===== src/rtl/mmio_arb.sv =====
// Round-robin arbiter sharing ctrlr's byte-wide MMIO port among N_REQ requesters, grant locked for a 2-byte frame.
// Optional macro MMIO_ARB_TIMEOUT_EN: finish an abandoned frame with a dummy 8'h00 byte after TIMEOUT cycles in WAIT2.
module mmio_arb #(
   parameter int N_REQ   = 2,
   parameter int TIMEOUT = 16
) (
   input  logic               clk,
   input  logic               rst,
   input  logic [N_REQ-1:0]   req_valid,
   input  logic [8*N_REQ-1:0] req_byte,
   output logic [N_REQ-1:0]   req_ready,
   output logic [N_REQ-1:0]   rsp_valid,
   output logic [7:0]         rsp_byte,
   output logic               busy,
   output logic [1:0]         owner,
   output logic               timeout_err,
   output logic               new_data,
   output logic [7:0]         din,
   input  logic [7:0]         dout
);

   // Handshake: a requester holds req_valid/req_byte until it sees its 1-cycle req_ready pulse;
   // rsp_valid is a 1-cycle pulse with no back-pressure.
   typedef enum logic [1:0] {IDLE, ISSUE, CAPT, WAIT2} state_t;

   state_t           state;
   logic [1:0]       rr_ptr;
   logic             byte_idx;

   logic [3:0]       valid4;
   logic [31:0]      bytes4;
   logic [2:0]       cand;
   logic             grant_found;
   logic [1:0]       grant_idx;
   logic [N_REQ-1:0] grant_sel;
   logic [N_REQ-1:0] owner_sel;
   logic [7:0]       grant_byte;
   logic [7:0]       owner_byte;
   logic [1:0]       next_ptr;

   assign busy = (state != IDLE);

   // Lanes padded to 4 so a 2-bit index is always in range.
   always_comb begin
      valid4 = 4'(req_valid);
      bytes4 = 32'(req_byte);
   end

   always_comb begin
      grant_found = 1'b0;
      grant_idx   = rr_ptr;
      cand        = 3'd0;
      for (int k = 0; k < N_REQ; k++) begin
         cand = {1'b0, rr_ptr} + 3'(k);
         if (cand >= 3'(N_REQ)) cand = cand - 3'(N_REQ);
         if (!grant_found && valid4[cand[1:0]]) begin
            grant_found = 1'b1;
            grant_idx   = cand[1:0];
         end
      end
   end

   always_comb begin
      grant_sel = '0;
      owner_sel = '0;
      for (int i = 0; i < N_REQ; i++) begin
         grant_sel[i] = (grant_idx == 2'(i));
         owner_sel[i] = (owner == 2'(i));
      end
   end

   always_comb begin
      grant_byte = bytes4[{grant_idx, 3'b000} +: 8];
      owner_byte = bytes4[{owner, 3'b000} +: 8];
      next_ptr   = (owner == 2'(N_REQ - 1)) ? 2'd0 : owner + 2'd1;
   end

`ifdef MMIO_ARB_TIMEOUT_EN
   logic [7:0] wait_cnt;
   logic       dummy;
`endif

   always_ff @(posedge clk) begin
      if (rst) begin
         state     <= IDLE;
         rr_ptr    <= 2'd0;
         byte_idx  <= 1'b0;
         new_data  <= 1'b0;
         din       <= 8'h00;
         req_ready <= '0;
         rsp_valid <= '0;
         rsp_byte  <= 8'h00;
         owner     <= 2'd0;
`ifdef MMIO_ARB_TIMEOUT_EN
         timeout_err <= 1'b0;
         wait_cnt    <= 8'd0;
         dummy       <= 1'b0;
`endif
      end else begin
         new_data  <= 1'b0;
         req_ready <= '0;
         rsp_valid <= '0;
`ifdef MMIO_ARB_TIMEOUT_EN
         timeout_err <= 1'b0;
`endif
         case (state)
            IDLE: begin
               if (grant_found) begin
                  din       <= grant_byte;
                  new_data  <= 1'b1;
                  req_ready <= grant_sel;
                  owner     <= grant_idx;
                  byte_idx  <= 1'b0;
                  state     <= ISSUE;
`ifdef MMIO_ARB_TIMEOUT_EN
                  dummy     <= 1'b0;
`endif
               end
            end
            ISSUE: state <= CAPT;
            CAPT: begin
`ifdef MMIO_ARB_TIMEOUT_EN
               if (dummy) begin
                  timeout_err <= 1'b1;
               end else begin
                  rsp_byte  <= dout;
                  rsp_valid <= owner_sel;
               end
               wait_cnt <= 8'd0;
`else
               rsp_byte  <= dout;
               rsp_valid <= owner_sel;
`endif
               if (byte_idx) begin
                  state  <= IDLE;
                  rr_ptr <= next_ptr;
               end else begin
                  state  <= WAIT2;
               end
            end
            WAIT2: begin
               // Only the owner may supply the second byte; others stay pending.
               if (valid4[owner]) begin
                  din       <= owner_byte;
                  new_data  <= 1'b1;
                  req_ready <= owner_sel;
                  byte_idx  <= 1'b1;
                  state     <= ISSUE;
               end
`ifdef MMIO_ARB_TIMEOUT_EN
               else if (wait_cnt == 8'(TIMEOUT - 1)) begin
                  din      <= 8'h00;
                  new_data <= 1'b1;
                  byte_idx <= 1'b1;
                  dummy    <= 1'b1;
                  state    <= ISSUE;
               end else begin
                  wait_cnt <= wait_cnt + 8'd1;
               end
`endif
            end
            default: state <= IDLE;
         endcase
      end
   end

`ifndef MMIO_ARB_TIMEOUT_EN
   assign timeout_err = 1'b0;
`endif

endmodule

===== config.mk =====
export PLATFORM = asap7
export DESIGN_NAME = mmio_arb
export DESIGN_NICKNAME = d
export VERILOG_FILES = /design/src/rtl/mmio_arb.sv
export SDC_FILE = /design/constraint.sdc
export NUM_CORES = 1
export LEC_CHECK = 0
export ABC_AREA = 1
export BUFFER_PORTS_ARGS = -buffer_cell BUFx2_ASAP7_75t_R
export CAP_MARGIN = 10
export CORE_ASPECT_RATIO = 0.75
export CORE_MARGIN = 2
export CORE_UTILIZATION = 25
export CORNER = TC
export CTS_BUF_LIST = BUFx8_ASAP7_75t_R
export DETAILED_ROUTE_END_ITERATION = 12
export GPL_ROUTABILITY_DRIVEN = 0
export PLACE_DENSITY = 0.44
export SLEW_MARGIN = 0
export SYNTH_ARGS = -nofsm -noshare
export SYNTH_HDL_FRONTEND = slang
export SYNTH_SLANG_ARGS = --single-unit

===== constraint.sdc =====
# times in ps, capacitances in fF
create_clock -name clk -period 340 [get_ports clk]
set_clock_uncertainty 15 [all_clocks]
set_input_delay 85 -clock clk [delete_from_list [all_inputs] [get_ports clk]]
set_output_delay 85 -clock clk [all_outputs]
set_load 3 [all_outputs]

==> results.ini, run 1 <==
[status]
outcome=finished, final reports clean

[pwr]
intPower_mw=0.2013
fin_total_pwr_mw=0.3138
power_frac_seq_pct=40.2
comb_power_share_pct=39.2
clkPwrFrac_pct=20.6
power_density_nw_per_um2=9993
switchingPower_mw=0.1125
switching_share_pct=35.84
max-vdd-ir-drop_mv=1.878
leakagePower_nw=26.65

[global_routing]
grt_max_degree=17
gr-usage-m4_pct=1.221
grt_overflow=0
grt_pass1_vias=1827
m2_usage_pct=9.069
top_usage_layer=M2
grt_pass1_wl_um=966
grtUsageTotal_pct=3.835
grt_util_m3_pct=6.662

[timing]
fmax_mhz=3174
min_period_ps=315.1
worst-slew-pin-transition_ps=106.2
slew_violations=0
max_slew_margin_pct=66.81
hold_ws_ps=42.61
finalCritPeriodShare_pct=92.67
hold_violations=0
fin_setup_tns_ps=0
final-setup-viol-count=0
rsz0062_at_grt=no
fin_ws_ps=24.91

[floorplan]
core_area_um2=96.72
fp.dieArea_um2=198.6
start_util_pct=26.17
die_y_um=12.71
die_x_um=15.62
ios=53
rows=31

[yosys]
synthSimpleGateAreaFrac_pct=30.99
ys_ff_latch=28
synth_xor_area_share_pct=0
ys_seq_area_share_pct=32.26
yosysUniqueCellTypes=24
synth_comb_area_leader=simple AND/OR/NAND/NOR gates
syn_nets=243
syn_area_um2=25.31
syn_inst=215
synthAdderAreaFrac_pct=0
synth_compound_area_share_pct=27.30
yosys_warnings=1
synthesis.area_per_instance_um2=0.1177

[routing]
detail-route-antenna-nets=0
drc=0
wl_um=625
wl_m2_um=282
firstDrtPassIters=2
routedWlPerCell_um=1.883
drtIter0Drc=22
wl_m3_um=257
route.m4.wl_um=37
vias=1864
viasPerCell=5.614

[clocking]
ctsResizeCount=0
clk_pin_slew_worst_paths_ps=23
numCtsBuffers=3
holdBufCountCts=0
ctsLongestPathBuffers=2
cts-root-buf=BUFx8
cts-htree-levels=1
post_cts.repair.setup_buffers=0
cts_num_sinks=28
cts_tree=built
clkLatencyLatePin_ps=49

[final_layout]
layout.cells.non_filler=332
drive_gt1_share_pct=40.00
num-nets-final=299
antenna_cells=0
design_area_um2=31.41
syn2layout_area_growth_pct=24.08
final_core_util_pct=32.47

[worst_hold_path]
holdCritPathClass=primary input to flop

[placement]
dpl.hpwl_um=495.3
io_buffers=51
dp.cells=328
dpl_cell_area_um2=30.81
dp_slack_ps=51.70

[setup_path]
end_kind=output pin
criticalPathCategory=flop to output pin
cp.arrival_ps=215
critical_path.cell_chain=INVx2 -> BUFx2
critPathRequiredTime_ps=240
cp-start-kind=flop
critPathMaxStageDelay_ps=82
slowest_stage=DFFHQNx1
worstPathMaxFanout=9

[run]
maxCapViolations=0

-- flip-flops by register name (all words and copies together) (netlist names) --
signal and flops:
byte_idx 1, new_data 1, din 8, rsp_valid 2, owner 2, rsp_byte 8
state 2, req_ready 2, rr_ptr 2
-- cell type report --
class                           instances  area (um^2)
Clock buffer                            3       0.5249
Sequential cell                        28        8.165
Inverter                               32        1.531
Tie cell                                1      0.04374
Fill cell                             517        65.32
Tap cell                               62        1.808
Multi-Input combinational cell        145        14.76
Timing Repair Buffer                   60        4.505
Clock inverter                          1      0.07290
-- worst paths after layout --
path,start,to,slack (ps),cells after the start
worst max-delay path,owner[1]$_SDFFE_PP0P_,owner[1],25,2
worst min-delay path,dout[6],rsp_byte[6]$_SDFFE_PP0P_,43,2
worst max register to register,state[1]$_SDFFE_PP0P_,din[3]$_SDFFE_PP0P_,78,5
worst min register to register,owner[0]$_SDFFE_PP0P_,rsp_valid[0]$_SDFF_PP0_,54,1
-- layout by cell type (no fill, tap or decap) --
master    count
AOI21x1      22
OAI21x1      11
INVx4         1
NOR2x2       10
BUFx2        51
OA21x2       20
INVx2         2
OA211x2       1
INVx3         1
INVx1        28
OR2x2         8
AND3x1        1
DFFHQNx1     28
TIELOx1       1
AO32x1        1
AO21x1        9
NOR2x1       24
AND4x1        2
BUFx3         9
NAND3x1       2
BUFx8         3
NAND2x1      30
INVx5         1
AND2x2        1
OR3x1         3
-- power groups by stage --
stage	sequential (mW)	clock (mW)	combinational [mW]
CTS	0.126	0.0667	0.125
floorplan	0.128	0	0.0962
detailed placement	0.130	0	0.125
global placement	0.130	0	0.126
global route	0.127	0.0692	0.131
finish	0.126	0.0647	0.123
-- synth_stat cells --
| cell | n | area [um^2] |
|---|---|---|
| AND2x2 | 1 | 0.08748 |
| AND3x1 | 1 | 0.08748 |
| AND4x1 | 2 | 0.2041 |
| AO21x1 | 9 | 0.7873 |
| AO32x1 | 1 | 0.1166 |
| AOI21x1 | 22 | 2.566 |
| BUFx2 | 6 | 0.4374 |
| BUFx4f | 2 | 0.2333 |
| BUFx6f | 1 | 0.1458 |
| DFFHQNx1 | 28 | 8.165 |
| INVx1 | 28 | 1.225 |
| INVx2 | 2 | 0.1166 |
| INVx4 | 1 | 0.08748 |
| INVx5 | 1 | 0.1021 |
| NAND2x1 | 30 | 2.624 |
| NAND3x1 | 2 | 0.3208 |
| NOR2x1 | 24 | 2.100 |
| NOR2x2 | 10 | 1.458 |
| OA211x2 | 1 | 0.1166 |
| OA21x2 | 20 | 2.041 |
| OAI21x1 | 11 | 1.283 |
| OR2x2 | 8 | 0.6998 |
| OR3x1 | 3 | 0.2624 |
| TIELOx1 | 1 | 0.04374 |
-- metal layers --
metal	vias up	part of all wire, %
M6	0	0
M4	43	5.9
M2	953	45
M3	80	41
M1	788	-
M7	-	0
M5	0	7.7
-- logic make-up (layout without fill, tap and decap cells) --
group	after synthesis	after routing
flops	28	28
buf+inv	41	96
simple gates	81	81
compound gates	64	64
other cells	1	1
-- critical path: cells and delay by family (launching register included) --
family                 cells  cell delay, ps
buffers and inverters      2              83
DFF                        1              82
Power figures use the tool's default switching activity.
==> run 2, diff against run 1 <==
--- a/config.mk
+++ b/config.mk
@@ -6,7 +6,7 @@
 export NUM_CORES = 1
 export LEC_CHECK = 0
 export ABC_AREA = 1
-export BUFFER_PORTS_ARGS = -buffer_cell BUFx2_ASAP7_75t_R
+export BUFFER_PORTS_ARGS = -buffer_cell BUFx4_ASAP7_75t_R
 export CAP_MARGIN = 10
 export CORE_ASPECT_RATIO = 0.75
 export CORE_MARGIN = 2
==> results.ini, run 2 (synthesis gave the netlist of run 1 again) <==
[setup_path]
cp-start-kind=flop  ; unchanged
criticalPathCategory=flop to output pin  ; unchanged
critPathRequiredTime_ps=240  ; about the same
reg2reg_from=owner[0]$_SDFFE_PP0P_  ; was state[1]$_SDFFE_PP0P_
critical_path.cell_chain=INVx1 -> BUFx3 -> BUFx4  ; was INVx2 -> BUFx2
r2r_setup_slack_ps=57  ; was 78 ps
startpoint=owner[0]$_SDFFE_PP0P_  ; was owner[1]$_SDFFE_PP0P_
cp.arrival_ps=235  ; was 215 ps
worstPathMaxFanout=12  ; was 9
end_kind=output pin  ; unchanged
slowest_stage=DFFHQNx2  ; was DFFHQNx1
critPathMaxStageDelay_ps=80  ; was 82 ps

[final_layout]
final_common_cell=BUFx4  ; was BUFx2
antenna_cells=0  ; unchanged
layout.cells.non_filler=330  ; was 332
syn2layout_area_growth_pct=29.95  ; was 24.08%
top_regs=din x8, rsp_byte x8  ; unchanged
mostFrequentLayoutCells=BUFx4 (51), NAND2x1 (30), INVx1 (28)  ; was BUFx2 (51), NAND2x1 (30), INVx1 (28), DFFHQNx1 (28), NOR2x1 (24)
num-nets-final=297  ; was 299
drive_gt1_share_pct=39.93  ; was 40.00%

[timing]
min_period_ps=335.0  ; was 315.1 ps
worst-slew-pin-transition_ps=105.7  ; was 106.2 ps
rsz0062_at_grt=no  ; unchanged
finalCritPeriodShare_pct=98.54  ; was 92.67%
slew_violations=0  ; unchanged
final-setup-viol-count=0  ; unchanged
max_slew_margin_pct=66.96  ; was 66.81%
fin_setup_tns_ps=0  ; unchanged
fmax_mhz=2985  ; was 3174 MHz
hold_violations=0  ; unchanged

[floorplan]
fp.dieArea_um2=198.6  ; unchanged
ios=53  ; unchanged
die_y_um=12.71  ; unchanged
die_x_um=15.62  ; unchanged
rows=31  ; unchanged
start_util_pct=26.17  ; unchanged
core_area_um2=96.72  ; unchanged

[global_routing]
grt_pass1_vias=1866  ; was 1827
grt_overflow=0  ; unchanged
grtUsageTotal_pct=3.852  ; was 3.835%
grt_pass1_wl_um=977  ; was 966 um
grt_max_degree=16  ; was 17

[placement]
io_buffers=51  ; unchanged
dp.cells=326  ; was 328
dpl.hpwl_um=504.5  ; was 495.3 um

[clocking]
cts-root-buf=BUFx8  ; unchanged
holdBufCountCts=0  ; unchanged
cts_tree=built  ; unchanged
cts_num_sinks=28  ; unchanged
cts-htree-levels=1  ; unchanged
ctsResizeCount=0  ; unchanged
numCtsBuffers=3  ; unchanged
ctsLongestPathBuffers=2  ; unchanged
clkLatencyLatePin_ps=48  ; was 49 ps
clk_pin_slew_worst_paths_ps=22  ; was 23 ps
post_cts.repair.setup_buffers=0  ; unchanged

[status]
outcome=finished, final reports clean  ; unchanged

[routing]
wl_um=625  ; unchanged
drc=0  ; unchanged
routedWlPerCell_um=1.894  ; was 1.883 um
firstDrtPassIters=2  ; unchanged
vias=1897  ; was 1864
drtIter0Drc=40  ; was 22
viasPerCell=5.748  ; was 5.614
detail-route-antenna-nets=0  ; unchanged

[worst_hold_path]
holdCritPathClass=primary input to flop  ; unchanged
min_from=rst  ; was dout[6]

[pwr]
power_density_nw_per_um2=9992  ; was 9993 nW/um^2
leakagePower_nw=30.06  ; was 26.65 nW
max-vdd-ir-drop_mv=2.561  ; was 1.878 mV

[run]
maxCapViolations=0  ; unchanged

run 2: area by class of cell:
type,count,area (um^2)
timing repair buffer,58,5.876
fill,504,63.83
sequential,28,8.179
inverter,32,1.531
tie,1,0.04374
multi-input combinational,145,14.76
tap,62,1.808
clock buffer,4,0.6998
run 2: metal layers:
layer	track usage [%]	vias to the layer above	part of all wire (%)	wire, um
M1	-	784	-	-
M2	8.651	994	44	273
M3	7.269	82	44	276
M4	1.299	37	5.4	34
M5	1.575	0	6.4	40
M6	0	0	0	0
M7	0	-	0	0
run 2: critical path: cells and delay by family, from the launching register on:
kind | cells | cell delay, ps
buffers and inverters | 3 | 104
DFF | 1 | 80
run 2: final timing paths:
kind,end,depth (start not counted)
worst max-delay path,owner[0],3
worst min-delay path,owner[0]$_SDFFE_PP0P_,2
worst max register to register,din[6]$_SDFFE_PP0P_,6
worst min register to register,din[7]$_SDFFE_PP0P_,2
run 2: where the power goes:
group | internal [mW] | switching [mW] | total, mW
logic | 0.0605 | 0.0710 | 0.132
registers | 0.118 | 0.00837 | 0.127
clock network | 0.0401 | 0.0305 | 0.0706
total | 0.219 | 0.110 | 0.329
run 2: stage by stage:
stage	setup slack, ps	power [mW]	util [%]	hold WS, ps	instance area, um^2
floorplan	53.40	0.2238	-	55.51	25.31
CTS	2.280	0.3333	33.99	51.69	32.88
global placement	43.90	0.2644	33.27	57.67	32.18
detailed placement	45.92	0.2636	33.27	57.52	32.18
finish	4.965	0.3287	34.01	48.24	32.89
global route	0.9622	0.3419	34.01	50.82	32.89
==> run 3, diff against run 2 <==
--- a/config.mk
+++ b/config.mk
@@ -15,7 +15,7 @@
 export CTS_BUF_LIST = BUFx8_ASAP7_75t_R
 export DETAILED_ROUTE_END_ITERATION = 12
 export GPL_ROUTABILITY_DRIVEN = 0
-export PLACE_DENSITY = 0.44
+export SKIP_LAST_GASP = 1
 export SLEW_MARGIN = 0
 export SYNTH_ARGS = -nofsm -noshare
 export SYNTH_HDL_FRONTEND = slang
==> results.ini, run 3 (synthesis gave the netlist of run 1 again) <==
[final_layout]
multi_input_area_um2=14.76  ; unchanged
design_area_um2=32.81  ; was 32.89 um^2
mostFrequentLayoutCells=BUFx4 (51), NAND2x1 (30), INVx1 (28), DFFHQNx1 (28), NOR2x1 (24)  ; was BUFx4 (51), NAND2x1 (30), INVx1 (28)
fillCellCount=504  ; unchanged
regArea_um2=8.165  ; was 8.179 um^2
syn2layout_area_growth_pct=29.61  ; was 29.95%
final_core_util_pct=33.92  ; was 34.01%
final_common_cell=BUFx4  ; unchanged
layout.cells.non_filler=331  ; was 330
num-nets-final=298  ; was 297
antenna_cells=0  ; unchanged
top_regs=din x8, rsp_byte x8  ; unchanged
drive_gt1_share_pct=39.78  ; was 39.93%

[placement]
dpl_cell_area_um2=32.21  ; was 32.18 um^2
dpl.hpwl_um=491.3  ; was 504.5 um
dp.cells=327  ; was 326
dp_slack_ps=38.49  ; was 45.92 ps
io_buffers=51  ; unchanged

[pwr]
power_density_nw_per_um2=9849  ; was 9992 nW/um^2
comb_power_share_pct=40.9  ; was 40.0%
clkPwrFrac_pct=20.2  ; was 21.5%
leakagePower_nw=29.83  ; was 30.06 nW
max-vdd-ir-drop_mv=1.560  ; was 2.561 mV
fin_total_pwr_mw=0.3231  ; was 0.3287 mW
switching_share_pct=34.91  ; was 33.43%
intPower_mw=0.2103  ; was 0.2188 mW
power_frac_seq_pct=39.0  ; was 38.5%
switchingPower_mw=0.1128  ; was 0.1099 mW

[setup_path]
critical_path.cell_chain=NAND2x1 -> BUFx4  ; was INVx1 -> BUFx3 -> BUFx4
cp.arrival_ps=213  ; was 235 ps
worstPathMaxFanout=7  ; was 12
cp-start-kind=flop  ; unchanged
slowest_stage=DFFHQNx1  ; was DFFHQNx2
critPathRequiredTime_ps=240  ; about the same
end_kind=output pin  ; unchanged
critPathMaxStageDelay_ps=83  ; was 80 ps
criticalPathCategory=flop to output pin  ; unchanged

[timing]
fin_setup_tns_ps=0  ; unchanged
final-setup-viol-count=0  ; unchanged
max_slew_margin_pct=65.36  ; was 66.96%
hold_ws_ps=49.25  ; was 48.24 ps
fin_ws_ps=26.53  ; was 4.965 ps
finalCritPeriodShare_pct=92.20  ; was 98.54%
slew_violations=0  ; unchanged
rsz0062_at_grt=no  ; unchanged
hold_violations=0  ; unchanged
min_period_ps=313.5  ; was 335.0 ps
worst-slew-pin-transition_ps=110.9  ; was 105.7 ps
fmax_mhz=3190  ; was 2985 MHz

[routing]
viasPerCell=5.813  ; was 5.748
wl_um=609  ; was 625 um
drc=0  ; unchanged
detail-route-antenna-nets=0  ; unchanged
drtIter0Drc=38  ; was 40
firstDrtPassIters=3  ; was 2
routedWlPerCell_um=1.840  ; was 1.894 um
vias=1924  ; was 1897

[floorplan]
ios=53  ; unchanged
core_area_um2=96.72  ; unchanged
die_x_um=15.62  ; unchanged
start_util_pct=26.17  ; unchanged
rows=31  ; unchanged
fp.dieArea_um2=198.6  ; unchanged
die_y_um=12.71  ; unchanged

[global_routing]
grt_pass1_wl_um=982  ; was 977 um
gr-usage-m4_pct=1.398  ; was 1.299%
grt_max_degree=17  ; was 16
m2_usage_pct=8.766  ; was 8.651%
top_usage_layer=M2  ; unchanged
grtUsageTotal_pct=3.846  ; was 3.852%
grt_util_m3_pct=6.586  ; was 7.269%
grt_pass1_vias=1909  ; was 1866
grt_overflow=0  ; unchanged

[clocking]
post_cts.repair.setup_buffers=0  ; unchanged
cts_tree=built  ; unchanged
ctsResizeCount=0  ; unchanged
cts_num_sinks=28  ; unchanged
numCtsBuffers=3  ; unchanged
cts-root-buf=BUFx8  ; unchanged
cts-htree-levels=1  ; unchanged
holdBufCountCts=0  ; unchanged
ctsLongestPathBuffers=2  ; unchanged
clk_pin_slew_worst_paths_ps=20  ; was 22 ps
clkLatencyLatePin_ps=48  ; about the same

[run]
maxCapViolations=0  ; unchanged

[status]
outcome=finished, final reports clean  ; unchanged

[worst_hold_path]
holdCritPathClass=primary input to flop  ; unchanged

==> run 3: layout make-up <==
class | count | area share [%]
Tap cell | 62 | 5.511
Clock inverter | 1 | 0.2222
Inverter | 32 | 4.667
Multi-Input combinational cell | 145 | 44.98
Clock buffer | 3 | 1.600
Timing Repair Buffer | 59 | 18.00
Sequential cell | 28 | 24.89
Tie cell | 1 | 0.1333
==> run 3: path summary, 6_finish.rpt <==
path | from | to | slack (ps) | cells after the start
worst min-delay path | rst | owner[0]$_SDFFE_PP0P_ | 49 | 2
worst min register to register | din[0]$_SDFFE_PP0P_ | din[0]$_SDFFE_PP0P_ | 57 | 2
worst max-delay path | state[1]$_SDFFE_PP0P_ | busy | 27 | 2
worst max register to register | state[1]$_SDFFE_PP0P_ | din[6]$_SDFFE_PP0P_ | 63 | 6
==> run 3: worst max-delay path: cells and delay by family, from the launching register on <==
kind,cells,cell delay (ps)
buffers and inverters,1,40
and+or+nand+nor,1,43
DFF,1,83
==> run 3: routing by layer <==
metal / vias to the layer above / share of wire [%] / routed length [um]
M1: 786 / - / -
M4: 42 / 8.2 / 50
M3: 111 / 42 / 253
M5: 0 / 8.2 / 50
M2: 985 / 42 / 254
M7: - / 0 / 0
M6: 0 / 0 / 0
==> run 3: power by group through the flow <==
stage / registers (mW) / logic, mW / clock network, mW
floorplan: 0.128 / 0.0962 / 0
global placement: 0.130 / 0.133 / 0
detailed placement: 0.130 / 0.133 / 0
CTS: 0.126 / 0.134 / 0.0665
global route: 0.127 / 0.140 / 0.0697
finish: 0.126 / 0.132 / 0.0652
